[src/rtl/fetch_ctrl.sv]
// fetch_ctrl: fetch-stage sequencer for the redirecting five-stage pipeline.
//
// A BOOT/RUN/HALT state machine arbitrates between sequential fetch, EX-stage
// taken branches, ID-stage jumps, load-use stalls and a syscall halt. Every
// control output is combinational from the current state and the same-cycle
// inputs, so the PC and the pipeline registers act on the decision at the
// same clock edge.
//
// Optional feature macro: FETCH_PERF_EN. When it is defined, cycle, stall and
// redirect counters are built. When it is not defined, the counter outputs
// are tied to zero and no counter flops exist.
//
// Ports:
//   clk            in   system clock, rising edge
//   rst            in   asynchronous reset, active low
//   pc_in          in   current PC from IF
//   br_taken_ex    in   branch in EX resolved taken
//   br_target_ex   in   branch target from EX
//   jmp_id         in   unconditional jump decoded in ID
//   jmp_target_id  in   jump target from ID
//   load_use       in   load-use hazard detected in ID
//   halt_req       in   syscall-halt instruction in EX
//   go             in   resume pulse, only honoured in HALT
//   nextpc         out  next PC to IF
//   pcenable       out  PC write enable
//   ifid_en        out  IF/ID register enable
//   ifid_flush     out  clear IF/ID to a bubble
//   idex_flush     out  clear ID/EX to a bubble
//   halted         out  high while in HALT
//   cyc_cnt        out  RUN cycle count
//   stall_cnt      out  RUN/HALT cycles with the PC held
//   redir_cnt      out  branches and jumps acted on
module fetch_ctrl #(
  parameter logic [31:0] RESET_PC    = 32'h0000_0000,
  parameter int          BOOT_CYCLES = 2
) (
  input  logic        clk,
  input  logic        rst,
  input  logic [31:0] pc_in,
  input  logic        br_taken_ex,
  input  logic [31:0] br_target_ex,
  input  logic        jmp_id,
  input  logic [31:0] jmp_target_id,
  input  logic        load_use,
  input  logic        halt_req,
  input  logic        go,
  output logic [31:0] nextpc,
  output logic        pcenable,
  output logic        ifid_en,
  output logic        ifid_flush,
  output logic        idex_flush,
  output logic        halted,
  output logic [31:0] cyc_cnt,
  output logic [31:0] stall_cnt,
  output logic [31:0] redir_cnt
);

  typedef enum logic [1:0] {
    S_BOOT = 2'd0,
    S_RUN  = 2'd1,
    S_HALT = 2'd2
  } state_t;

  localparam logic [3:0] BOOT_INIT = 4'(BOOT_CYCLES - 1);

  state_t      r_state;
  state_t      w_state_nxt;
  logic [3:0]  r_boot_cnt;
  logic [31:0] w_pc_plus4;

  assign w_pc_plus4 = pc_in + 32'd4;

  always_ff @(posedge clk or negedge rst) begin
    if (!rst) begin
      r_state    <= S_BOOT;
      r_boot_cnt <= BOOT_INIT;
    end else begin
      r_state <= w_state_nxt;
      if (r_state == S_BOOT && r_boot_cnt != 4'd0)
        r_boot_cnt <= r_boot_cnt - 4'd1;
    end
  end

  always_comb begin
    w_state_nxt = r_state;
    nextpc      = pc_in;
    pcenable    = 1'b0;
    ifid_en     = 1'b0;
    ifid_flush  = 1'b0;
    idex_flush  = 1'b0;
    halted      = 1'b0;
    case (r_state)
      S_BOOT: begin
        nextpc     = RESET_PC;
        ifid_flush = 1'b1;
        idex_flush = 1'b1;
        if (r_boot_cnt == 4'd0)
          w_state_nxt = S_RUN;
      end
      S_RUN: begin
        if (br_taken_ex) begin
          // A branch resolving in EX outranks a halt in EX: the halting
          // instruction is on the squashed wrong path.
          nextpc     = br_target_ex;
          pcenable   = 1'b1;
          ifid_en    = 1'b1;
          ifid_flush = 1'b1;
          idex_flush = 1'b1;
        end else if (halt_req) begin
          idex_flush  = 1'b1;
          w_state_nxt = S_HALT;
        end else if (jmp_id) begin
          nextpc     = jmp_target_id;
          pcenable   = 1'b1;
          ifid_en    = 1'b1;
          ifid_flush = 1'b1;
        end else if (load_use) begin
          idex_flush = 1'b1;
        end else begin
          nextpc   = w_pc_plus4;
          pcenable = 1'b1;
          ifid_en  = 1'b1;
        end
      end
      S_HALT: begin
        halted     = 1'b1;
        idex_flush = 1'b1;
        if (go)
          w_state_nxt = S_RUN;
      end
      default: begin
        w_state_nxt = S_BOOT;
      end
    endcase
  end

`ifdef FETCH_PERF_EN
  logic [31:0] r_cyc_cnt;
  logic [31:0] r_stall_cnt;
  logic [31:0] r_redir_cnt;
  logic        w_redir;
  logic        w_stall;

  // A jump only redirects when neither a branch nor a halt outranks it.
  assign w_redir = (r_state == S_RUN) && (br_taken_ex || (!halt_req && jmp_id));
  assign w_stall = (r_state == S_RUN || r_state == S_HALT) && !pcenable;

  always_ff @(posedge clk or negedge rst) begin
    if (!rst) begin
      r_cyc_cnt   <= 32'd0;
      r_stall_cnt <= 32'd0;
      r_redir_cnt <= 32'd0;
    end else begin
      if (r_state == S_RUN) r_cyc_cnt   <= r_cyc_cnt + 32'd1;
      if (w_stall)          r_stall_cnt <= r_stall_cnt + 32'd1;
      if (w_redir)          r_redir_cnt <= r_redir_cnt + 32'd1;
    end
  end

  assign cyc_cnt   = r_cyc_cnt;
  assign stall_cnt = r_stall_cnt;
  assign redir_cnt = r_redir_cnt;
`else
  assign cyc_cnt   = 32'h0;
  assign stall_cnt = 32'h0;
  assign redir_cnt = 32'h0;
`endif

endmodule
[config.mk]
export PLATFORM = ihp-sg13g2
export DESIGN_NAME = fetch_ctrl
export DESIGN_NICKNAME = d
export VERILOG_FILES = /design/src/rtl/fetch_ctrl.sv
export SDC_FILE = /design/constraint.sdc
export NUM_CORES = 1
export LEC_CHECK = 0
export ABC_AREA = 1
export BUFFER_PORTS_ARGS = -buffer_cell sg13g2_buf_2
export CAP_MARGIN = 20
export CORE_MARGIN = 30
export CORE_UTILIZATION = 30
export CTS_BUF_LIST = sg13g2_buf_16
export DETAILED_ROUTE_END_ITERATION = 8
export SLEW_MARGIN = 5
export SYNTH_ARGS = -nofsm -noshare
export SYNTH_HDL_FRONTEND = slang
export SYNTH_SLANG_ARGS = --single-unit
[constraint.sdc]
create_clock -name clk -period 5.3 [get_ports clk]
set_input_delay 1.06 -clock clk [delete_from_list [all_inputs] [get_ports clk]]
set_output_delay 1.06 -clock clk [all_outputs]
set_load 0.01 [all_outputs]
==> impl_results.md, run 1 <==
* Max H-tree Level at 1
* Number of max-slew violations in the final report at 0
* Flop pwr share at 0.175
* Top-count cell post-synth: buf_1
* Max Freq at 277.6 MHz
* Synth warn at 1
* DP HPWL at 17390 µm
* WL per Instance at 30.81 µm
* Synthesized instance count at 480
* Crit path required time at 4240 ps
* Antenna fix cells at 0
* Pint at 0.3084 mW
* Metal3 Wirelength at 9118 µm
* Main area contributors after synthesis: buf_1 18%, o21ai_1 15%, nand2_1 9.7%
* Comb pwr share at 0.645
* CP bufs+invs at 3
* Clock period minus worst slack at 3602 ps
* Slowest cell on the critical path: nand3_1
* Largest area contributor in the netlist: buf_1
* Seq/Total Area, Yosys at 0.06774
* Die area at 0.03250 mm²
* Post-CTS sizing at 0
* Vias in the first global route at 3448
* Critical Path Start Type: input port
* Final setup viols at 0
* Final setup margin at 1698 ps
* Chip Height at 180.3 µm
* Pins over their fanout limit at 0
* Post-CTS Hold Buffers at 0
* Drt via density at 5.137
* Synthesized area at 0.004340 mm²
* Worst Hold Class: reg2reg
* Sw frac at 0.4465
* CP top delay family: simple AND/OR/NAND/NOR gates
* Hold Vio Cnt, Final at 0
* Post-synth top area share at 0.1840
* Nets at 731
* Worst setup path class: in2out
* Setup WS pre-CTS at 1739 ps
* Wire length on Metal2 at 10010 µm
* Finished Core Util at 0.4044
* Port-buffer cells at 139
* Layout cell share with drive strength beyond 1 at 0.2444
* Leakage at 529.8 nW
* Crit-path max cell delay at 210 ps
* Pwr Density at 98.15 mW/mm²
* Post-CTS setup buffer count at 0
* Area delta synth->final at 31.02%
* Total track usage at 0.07411
* IO Count at 236
* Initial core utilization at 0.3086
* CORE AREA at 0.01406 mm²
* DRC Markers at 0
* Worst vdd ir at 0.001983 V
* Initial DRC count at 139
* Grt total ovfl at 0
* Yosys cell types at 28
* DRT Wirelength at 19290 µm
* GP Congestion at 0.6236
* Slew margin rel. at 0.8487
* Tightest Pin Transition at 379.3 ps
* Synth Area per Inst at 9.042 µm²
* RSZ-0062 raised after global routing: no
* TritonCTS clock tree: done
* Vias at 3216
* CTS Sinks at 6
* Final TNS setup at 0 ps
* Worst skew pair latency at 120 ps
* Clock buffer depth at 2
* Clk network pwr share at 0.180
* Root Driver: buf_16
* Crit-path max FO at 6
* Largest net degree at the start of global routing at 9
* Clock skew at 0.1587 ps
* Die X at 180.3 µm
* Rows at 31
* #FFs+latches synth at 6
* FILL cells at 1024
* CTS clk-pin slew, worst paths at 20 ps
* Pre-Repair DR Iteration Count at 4
* Metal4 WL at 153 µm
* Initial antenna violation count at 0
* Outcome: complete, no violations
* Switching pwr at 0.2492 mW
* Tap cell count at 0
* TritonCTS buffer count at 3
* Most instantiated cells after synthesis: 110 x buf_1, 73 x o21ai_1, 58 x nand2_1
* Crit path cell chain: buf_2, inv_4, nor3_2, nand3_1, nor3_2, nand3_1, nor2_1, xnor2_1, nor2_1, o21ai_1, nand2_1, o21ai_1, buf_2
* Final period util at 0.6797
* First-pass GRT wire length at 26680 µm
* Post-route ant nets at 0
* Max-cap check violation count at 0
* WP data arrival at 2540 ps
* Crit path capture type: output pin
* Top FF cell, synth: dfrbpq_1
## cell families after synthesis
logic type      share of synthesized area
buf+inv                            0.2806
simple gates                       0.3052
compound gates                     0.3147
xor+xnor                          0.03011
flops                             0.06774
other cells                      0.001673
## power groups by stage
stage	Combinational [mW]	Clock, mW	Sequential, mW
after floorplan	0.212	0	0.0944
after global placement	0.347	0	0.0987
after detailed placement	0.352	0	0.0990
after CTS	0.353	0.101	0.0984
after global routing	0.394	0.103	0.101
final	0.360	0.100	0.0979
## cell type report
class,count,area [µm²],area share
clock buffers,3,136.1,0.02393
tie cells,96,696.7,0.1225
inverters,51,295.7,0.05201
repair buffers,164,1442,0.2537
multi-input cells,306,2821,0.4962
flip-flops and latches,6,293.9,0.05169
## final timing paths
path,endpoint,start,slack [ps],cells after the start
worst min register to register,r_boot_cnt[3],r_boot_cnt[3],270,2
worst max-delay path,nextpc[27],pc_in[2],1700,13
worst max register to register,r_state[0],r_state[1],4050,7
min in group asynchronous,r_boot_cnt[2],rst,1170,1
worst min-delay path,r_boot_cnt[3],r_boot_cnt[3],270,2
max in group asynchronous,r_state[0],rst,4110,1
## cells in the final DEF (no fill, tap or decap)
cell type / instances
inv_4: 2
o21ai_1: 73
buf_2: 139
buf_1: 25
xnor2_1: 7
tielo: 96
a21o_1: 14
buf_16: 3
or2_1: 1
inv_1: 45
a221oi_1: 1
inv_2: 4
nor2_1: 24
xor2_1: 2
nor3_2: 4
nand3_1: 30
nor2_2: 1
a22oi_1: 22
dfrbpq_1: 6
nand3b_1: 2
nor3_1: 8
nor4_1: 2
nand2_1: 58
nand2b_1: 17
nand4_1: 4
a21oi_1: 30
nor2b_1: 5
and2_1: 1
## per-stage QoR
step / power (mW) / hold WS (ps) / instance area [µm²] / cells
global route: 0.5980 / 287.2 / 5686 / 626
global placement: 0.4460 / 257.6 / 5550 / 623
floorplan: 0.3066 / 249.0 / 5030 / 575
CTS: 0.5526 / 270.7 / 5686 / 626
detailed placement: 0.4505 / 265.8 / 5550 / 623
finish: 0.5581 / 268.4 / 5686 / 626
## state kept, by name, indices dropped and copies added, names as in the netlist
signal,cells
r_state,2
r_boot_cnt,4
## worst min-delay path, stage by stage, from the launching register on
cell and delay (ps):
dfrbpq_1 160, inv_1 40, a21oi_1 30
## metal layers
metal   GRT usage  part of all wire  vias to the layer above
Metal5          0                 0                        -
Metal1          -                 -                     1702
Metal4          0            0.0079                        0
Metal2     0.1727              0.52                     1469
Metal3     0.1282              0.47                       45
(Power assumes the default switching activity.)
==> run 2: changes to the inputs <==
--- a/config.mk
+++ b/config.mk
@@ -5,7 +5,7 @@
 export SDC_FILE = /design/constraint.sdc
 export NUM_CORES = 1
 export LEC_CHECK = 0
-export ABC_AREA = 1
+export ABC_AREA = 0
 export BUFFER_PORTS_ARGS = -buffer_cell sg13g2_buf_2
 export CAP_MARGIN = 20
 export CORE_MARGIN = 30
==> constraint.sdc (replaced) <==
create_clock -name clk -period 2.94 [get_ports clk]
set_input_delay 0.588 -clock clk [delete_from_list [all_inputs] [get_ports clk]]
set_output_delay 0.588 -clock clk [all_outputs]
set_load 0.01 [all_outputs]
==> run 2 against run 1 <==
  * Register-to-register slack worse by 2300 ps
  * Total power is 90% higher
  * Synthesized area is 12% higher
==> impl_results.md, run 2 <==
* Outcome: complete, no violations
* Sw frac at 0.4597 (+0.01327)
* Largest regs: r_boot_cnt: 4 flops, r_state: 2 flops
* Worst skew pair latency at 120 ps (about the same)
* Slowest cell on the critical path: nor3_2
* FILL cells at 1120 (+9.4%)
* Final period util at 0.8484
* Pwr Density at 174.0 mW/mm² (+77%)
* Fin Hold WS at 282.6 ps (+14.15 ps)
* Chip Height at 187.1 µm (+3.8%)
* Worst setup path class: in2out
* Max reg flops at 4 (unchanged)
* Worst vdd ir at 0.005361 V (+170%)
* Tot Pwr at 1.062 mW (+90%)
* Multiplexer share of the synthesized area at 0.05241 (+0.05241)
* Area delta synth->final at 25.86%
* Most frequent cells in the layout: 140 x buf_2, 96 x tielo, 47 x nor2_1, 47 x o21ai_1, 36 x buf_1
* CP dominant cell by count: buf_2
* DP HPWL at 18780 µm (+8.0%)
* Post-route ant nets at 0 (unchanged)
* First-pass GRT wire length at 28350 µm (+6.3%)
* Tightest Pin Transition at 351.2 ps (-28.09 ps)
* Hold Vio Cnt, Final at 0 (unchanged)
* TritonCTS buffer count at 3 (unchanged)
* Vias in the first global route at 3603 (+4.5%)
* Slew margin rel. at 0.8599 (+0.01120)
* CTS Sinks at 6 (unchanged)
* Post-CTS Hold Buffers at 0 (unchanged)
* Post-synthesis compound-gate area fraction at 0.2431 (-0.07157)
* Largest family of logic cells by synthesized area: simple AND/OR/NAND/NOR gates
* Initial DRC count at 247 (+78%)
* Clock buffer depth at 2 (unchanged)
* Most flop-heavy register: r_boot_cnt
* WL per Instance at 33.17 µm (+7.7%)
* Vias at 3508 (+9.1%)
* Synth Area per Inst at 9.735 µm² (+7.7%)
* Final setup viols at 0 (unchanged)
* Synth warn at 1 (unchanged)
* Grt total ovfl at 0 (unchanged)
* Post-Place Cells at 631 (+1.3%)
* Clock period minus worst slack at 2494 ps
* Total track usage at 0.07484 (+0.0007292)
* DRT Wirelength at 21030 µm (+9.0%)
* CORE AREA at 0.01581 mm² (+12%)
* Crit path capture type: output pin
* Largest area contributor in the netlist: buf_1
* Final TNS setup at 0 ps (unchanged)
* Hold Path Depth at 1 (-1)
* RSZ-0062 raised after global routing: no
* Yosys cell types at 33 (+18%)
* Leakage at 619.8 nW (+17%)
* Post-CTS setup buffer count at 0 (unchanged)
* Pint at 0.5731 mW (+86%)
* Main area contributors after synthesis: buf_1 18%, o21ai_1 8.8%, nor2_1 7.0%
* Crit path required time at 2350 ps (-1890 ps)
* Post-synthesis xor/xnor area fraction at 0.02995 (-0.0001594)
* #FFs+latches synth at 6 (unchanged)
* Die area at 0.03501 mm² (+7.7%)
* Max H-tree Level at 1 (unchanged)
* Die X at 187.1 µm (+3.8%)
* IO Count at 236 (unchanged)
* Final setup margin at 445.8 ps (-1252 ps)
* Switching pwr at 0.4882 mW (+96%)
* DRC Markers at 0 (unchanged)
* Top-count cell post-synth: buf_1
* Worst r2r path cells at 5 (-2)
* Tap cell count at 0 (unchanged)
* Pins over their fanout limit at 0 (unchanged)
* Initial core utilization at 0.3067 (-0.001942)
* Commonest non-fill, non-tap cell in the layout: buf_2
* Seq/Total Area, Yosys at 0.06064 (-0.007097)
* Nets at 739 (+1.1%)
* Synthesized instance count at 498 (+3.8%)
* Most instantiated cells after synthesis: 121 x buf_1, 47 x nor2_1, 47 x o21ai_1
* Initial antenna violation count at 0 (unchanged)
* Synthesized area at 0.004848 mm² (+12%)
* Crit-path max cell delay at 230 ps (+20 ps)
* Port-buffer cells at 139 (unchanged)
* Post-synth top area share at 0.1812 (-0.002804)
* Largest net degree at the start of global routing at 9 (unchanged)
* Top FF cell, synth: dfrbpq_1
* Setup WS pre-CTS at 471.6 ps (-1267 ps)
* Crit path cell chain: buf_2, nand3b_1, nor3_2, buf_1, and4_1, nand4_1, a221oi_1, buf_2
* Pre-Repair DR Iteration Count at 5 (+1)
* Clk network pwr share at 0.168 (-0.012)
* Root Driver: buf_16
* Final cell count without fillers at 634 (+1.3%)
* Drt via density at 5.533 (+7.7%)
* Max-cap check violation count at 0 (unchanged)
* Comb pwr share at 0.676 (+0.031)
* CTS clk-pin slew, worst paths at 20 ps (about the same)
* GP Congestion at 0.6152 (-1.3%)
* TritonCTS clock tree: done
* Number of max-slew violations in the final report at 0 (unchanged)
* Post-CTS sizing at 0 (unchanged)
* Max Freq at 400.9 MHz
* Layout cell share with drive strength beyond 1 at 0.2334 (-0.01097)
* Critical Path Start Type: input port
* Antenna fix cells at 0 (unchanged)
* Clock skew at 0.2315 ps (+0.07288 ps)
* WP data arrival at 1910 ps (-630 ps)
* Flop pwr share at 0.156 (-0.019)
* Rows at 33 (+6.5%)
* Simple logic cell fraction of the synthesized area at 0.3612 (+0.05599)
* Crit-path max FO at 6 (unchanged)
* Worst Hold Class: reg2reg
[run 2: cell count changes in the layout (fill, tap and decap cells not counted), sizes merged, moves of 10 or more]
cell / delta
and2: +10
mux2: +14
nand2: -23
nor2: +22
nand4: +15
nand3: -19
buf: +12
a221oi: +16
a21o: -11
o21ai: -26
inv: -30
a21oi: -12
[run 2: per-layer routing]
layer,global-route usage,part of all wire,wire [µm],up-vias
Metal5,0,0.0021,44,-
Metal4,0,0.029,612,3
Metal3,0.1337,0.49,10400,113
Metal2,0.1691,0.47,9972,1583
Metal1,-,-,-,1809
[run 2: path summary, 6_finish.rpt]
path | start | endpoint | slack (ps)
setup / recovery | pc_in[3] | nextpc[24] | 450
max in group asynchronous | rst | r_state[0] | 2230
hold reg to reg | r_boot_cnt[3] | r_boot_cnt[3] | 280
setup reg to reg | r_state[1] | r_state[0] | 1740
min in group asynchronous | rst | r_boot_cnt[2] | 690
hold / removal | r_boot_cnt[3] | r_boot_cnt[3] | 280
[run 2: layout make-up]
class                           instances  area (µm²)  area share
Timing Repair Buffer                  176        1531      0.2510
Clock buffer                            3       136.1     0.02230
Inverter                               21       114.3     0.01873
Multi-Input combinational cell        332        3329      0.5456
Sequential cell                         6       293.9     0.04817
Tie cell                               96       696.7      0.1142
[run 2: stage by stage]
step                  util  cell area [µm²]
global placement    0.3774             5966
global route        0.3860             6102
CTS                 0.3860             6102
detailed placement  0.3774             5966
finish              0.3860             6102
floorplan                -             5538
[run 2: power groups by stage]
stage | registers, mW | clock network, mW | logic (mW)
after floorplan | 0.148 | 0 | 0.438
after global placement | 0.167 | 0 | 0.699
after detailed placement | 0.167 | 0 | 0.708
after CTS | 0.166 | 0.180 | 0.710
after global routing | 0.169 | 0.184 | 0.791
final | 0.166 | 0.178 | 0.718
[run 2: logic make-up (layout without fill, tap and decap cells)]
| logic type | Yosys count | count (layout) |
|---|---|---|
| compound gates | 113 | 113 |
| xor+xnor | 10 | 10 |
| buf+inv | 159 | 200 |
| flops | 6 | 6 |
| mux | 14 | 14 |
| other cells | 1 | 96 |
| simple gates | 195 | 195 |
[run 2: worst max-delay path: cells and delay by family]
family	cells	cell delay, ps
AO/OA/AOI/OAI	1	170
AND/OR/NAND/NOR	4	760
buffers and inverters	3	380
==> run 3: changes to the inputs <==
==> constraint.sdc (replaced) <==
create_clock -name clk -period 2 [get_ports clk]
set_input_delay 0.4 -clock clk [delete_from_list [all_inputs] [get_ports clk]]
set_output_delay 0.4 -clock clk [all_outputs]
set_load 0.01 [all_outputs]
==> run 3 against run 2 <==
  * Setup slack worse by 380 ps
  * Sequential cell count stayed put
  * Combinational power increased by 52%
  * Die area is the same
  * Clock-buffer cell count unchanged
  * Routed wire length increased by 0.57%
  * Largest power group unchanged
==> impl_results.md, run 3 (same netlist as run 2, synthesis figures left out) <==
* Most flop-heavy register: r_boot_cnt
* Max-cap check violation count at 0 (unchanged)
* Commonest non-fill, non-tap cell in the layout: buf_2
* Drt via density at 5.528 (about the same)
* Clock period minus worst slack at 1929 ps
* Final period util at 0.9646
* Nets at 760 (+2.8%)
* First-pass GRT wire length at 28600 µm (+0.86%)
* GP Congestion at 0.6191 (+0.63%)
* DRT Wirelength at 21150 µm (+0.57%)
* Most frequent cells in the layout: 143 x buf_2, 96 x tielo, 49 x buf_1, 47 x nor2_1, 47 x o21ai_1
* Clock skew at 0.3484 ps (+0.1169 ps)
* Die area at 0.03501 mm² (unchanged)
* Clk network pwr share at 0.166 (-0.002)
* Crit path required time at 1600 ps (-750 ps)
* Tightest Pin Transition at 300.0 ps (-51.13 ps)
* Initial antenna violation count at 0 (unchanged)
* Port-buffer cells at 139 (unchanged)
* Final setup margin at 70.71 ps (-375.1 ps)
* Rows at 33 (unchanged)
* Leakage at 610.2 nW (-1.5%)
* Sw frac at 0.4582 (-0.001519)
* Pint at 0.8555 mW (+49%)
* Max reg flops at 4 (unchanged)
* Flop pwr share at 0.147 (-0.009)
* Pwr Density at 250.3 mW/mm² (+44%)
* Switching pwr at 0.7240 mW (+48%)
* Worst r2r dst: r_boot_cnt[2]
* Root Driver: buf_16
* Largest regs: r_boot_cnt: 4 flops, r_state: 2 flops
* DRC Markers at 0 (unchanged)
* Setup WS pre-CTS at 8.651 ps (-463.0 ps)
* Finished Core Util at 0.3994 (+0.01343)
* FILL cells at 1102 (-1.6%)
* Clock buffer depth at 2 (unchanged)
* Fin Hold WS at 286.1 ps (+3.531 ps)
* Chip Height at 187.1 µm (unchanged)
* Reg-to-reg startpoint: r_state[1]
* Worst r2r path cells at 6 (+1)
* Wire length on Metal2 at 9865 µm (-1.1%)
* Hold Path Depth at 1 (unchanged)
* Number of max-slew violations in the final report at 0 (unchanged)
* Hold Vio Cnt, Final at 0 (unchanged)
* Post-route ant nets at 0 (unchanged)
* Worst setup path class: in2out
* Worst vdd ir at 0.005499 V (+2.6%)
* Pre-Repair DR Iteration Count at 4 (-1)
* Hold path start: r_boot_cnt[3]
* Max H-tree Level at 1 (unchanged)
* Comb pwr share at 0.688 (+0.012)
* Tap cell count at 0 (unchanged)
* Initial DRC count at 285 (+15%)
* WP data arrival at 1530 ps (-380 ps)
* Metal3 Wirelength at 10630 µm (+2.2%)
* CTS clk-pin slew, worst paths at 20 ps (about the same)
* Flop-to-flop setup slack at 730 ps (-1010 ps)
* Grt total ovfl at 0 (unchanged)
* DP HPWL at 18920 µm (+0.77%)
* Metal4 WL at 653 µm (+6.7%)
* Antenna fix cells at 0 (unchanged)
* Largest net degree at the start of global routing at 9 (unchanged)
* TritonCTS clock tree: done
* Post-Place Cells at 647 (+2.5%)
* CORE AREA at 0.01581 mm² (unchanged)
* WL per Instance at 32.28 µm (-2.7%)
* Worst skew pair latency at 120 ps (about the same)
* Slew margin rel. at 0.8803 (+0.02039)
* IO Count at 236 (unchanged)
* Vias at 3621 (+3.2%)
* Area delta synth->final at 30.24%
* CTS Sinks at 6 (unchanged)
* Die X at 187.1 µm (unchanged)
* Max Freq at 518.3 MHz
* TritonCTS buffer count at 3 (unchanged)
* Final setup viols at 0 (unchanged)
* Final cell count without fillers at 655 (+3.3%)
* Pins over their fanout limit at 0 (unchanged)
* Crit path capture type: output pin
* Layout cell share with drive strength beyond 1 at 0.2382 (+0.004729)
* Worst Hold Class: reg2reg
* Hold Path Sink: r_boot_cnt[3]
* Outcome: complete, no violations
* Critical Path Start Type: input port
* Crit-path max FO at 8 (+2)
* Initial core utilization at 0.3067 (unchanged)
* Total track usage at 0.07504 (+0.0001987)
* Vias in the first global route at 3776 (+4.8%)
-- run 3: power groups by stage --
stage | Sequential (mW) | Clock, mW | Combinational, mW
finish | 0.232 | 0.262 | 1.09
global route | 0.237 | 0.266 | 1.19
CTS | 0.233 | 0.264 | 1.07
detailed placement | 0.234 | 0 | 1.06
global placement | 0.233 | 0 | 1.05
floorplan | 0.217 | 0 | 0.644
-- run 3: routing by layer --
| layer | share of wire | vias up | GRT usage |
|---|---|---|---|
| Metal2 | 0.47 | 1661 | 0.1688 |
| Metal5 | 0 | - | 0 |
| Metal1 | - | 1855 | - |
| Metal3 | 0.50 | 105 | 0.1346 |
| Metal4 | 0.031 | 0 | 0 |
-- run 3: how the worst max path moves through the flow --
stage              from    endpoint  slack (ps)
2_1_floorplan  pc_in[7]  nextpc[24]         280
3_3_place_gp   load_use  nextpc[22]          40
3_5_place_dp   load_use  nextpc[22]           9
4_1_cts        load_use  nextpc[22]          10
5_1_grt        load_use  nextpc[24]          -8
6_report       pc_in[6]  nextpc[18]          70
-- run 3: metrics by stage --
| stage | setup TNS (ps) | cell area [µm²] | total power [mW] |
|---|---|---|---|
| 2_1_floorplan | 0 | 5538 | 0.8613 |
| 3_3_place_gp | 0 | 6102 | 1.283 |
| 3_5_place_dp | 0 | 6102 | 1.295 |
| 4_1_cts | 0 | 6238 | 1.562 |
| 5_1_grt | -12.99 | 6314 | 1.694 |
| 6_report | 0 | 6314 | 1.580 |
-- run 3: repair_timing --
action	4_1_cts	5_1_grt
setup endpoints to repair	0	20
setup buffers	0	5
hold buffers	0	0
endpoints found under the hold margin	0	0
resized for setup	0	3
-- run 3: layout make-up --
class / instances / area, µm² / area share
flip-flops and latches: 6 / 293.9 / 0.04655
tie cells: 96 / 696.7 / 0.1103
multi-input cells: 332 / 3329 / 0.5273
inverters: 21 / 114.3 / 0.01810
clock buffers: 3 / 136.1 / 0.02155
repair buffers: 197 / 1744 / 0.2761
-- run 3: critical path, stage by stage --
cell	delay [ps]
buf_2	100
and4_1	200
and2_1	170
buf_1	140
nand4_1	160
xor2_1	130
o21ai_1	110
buf_2	120
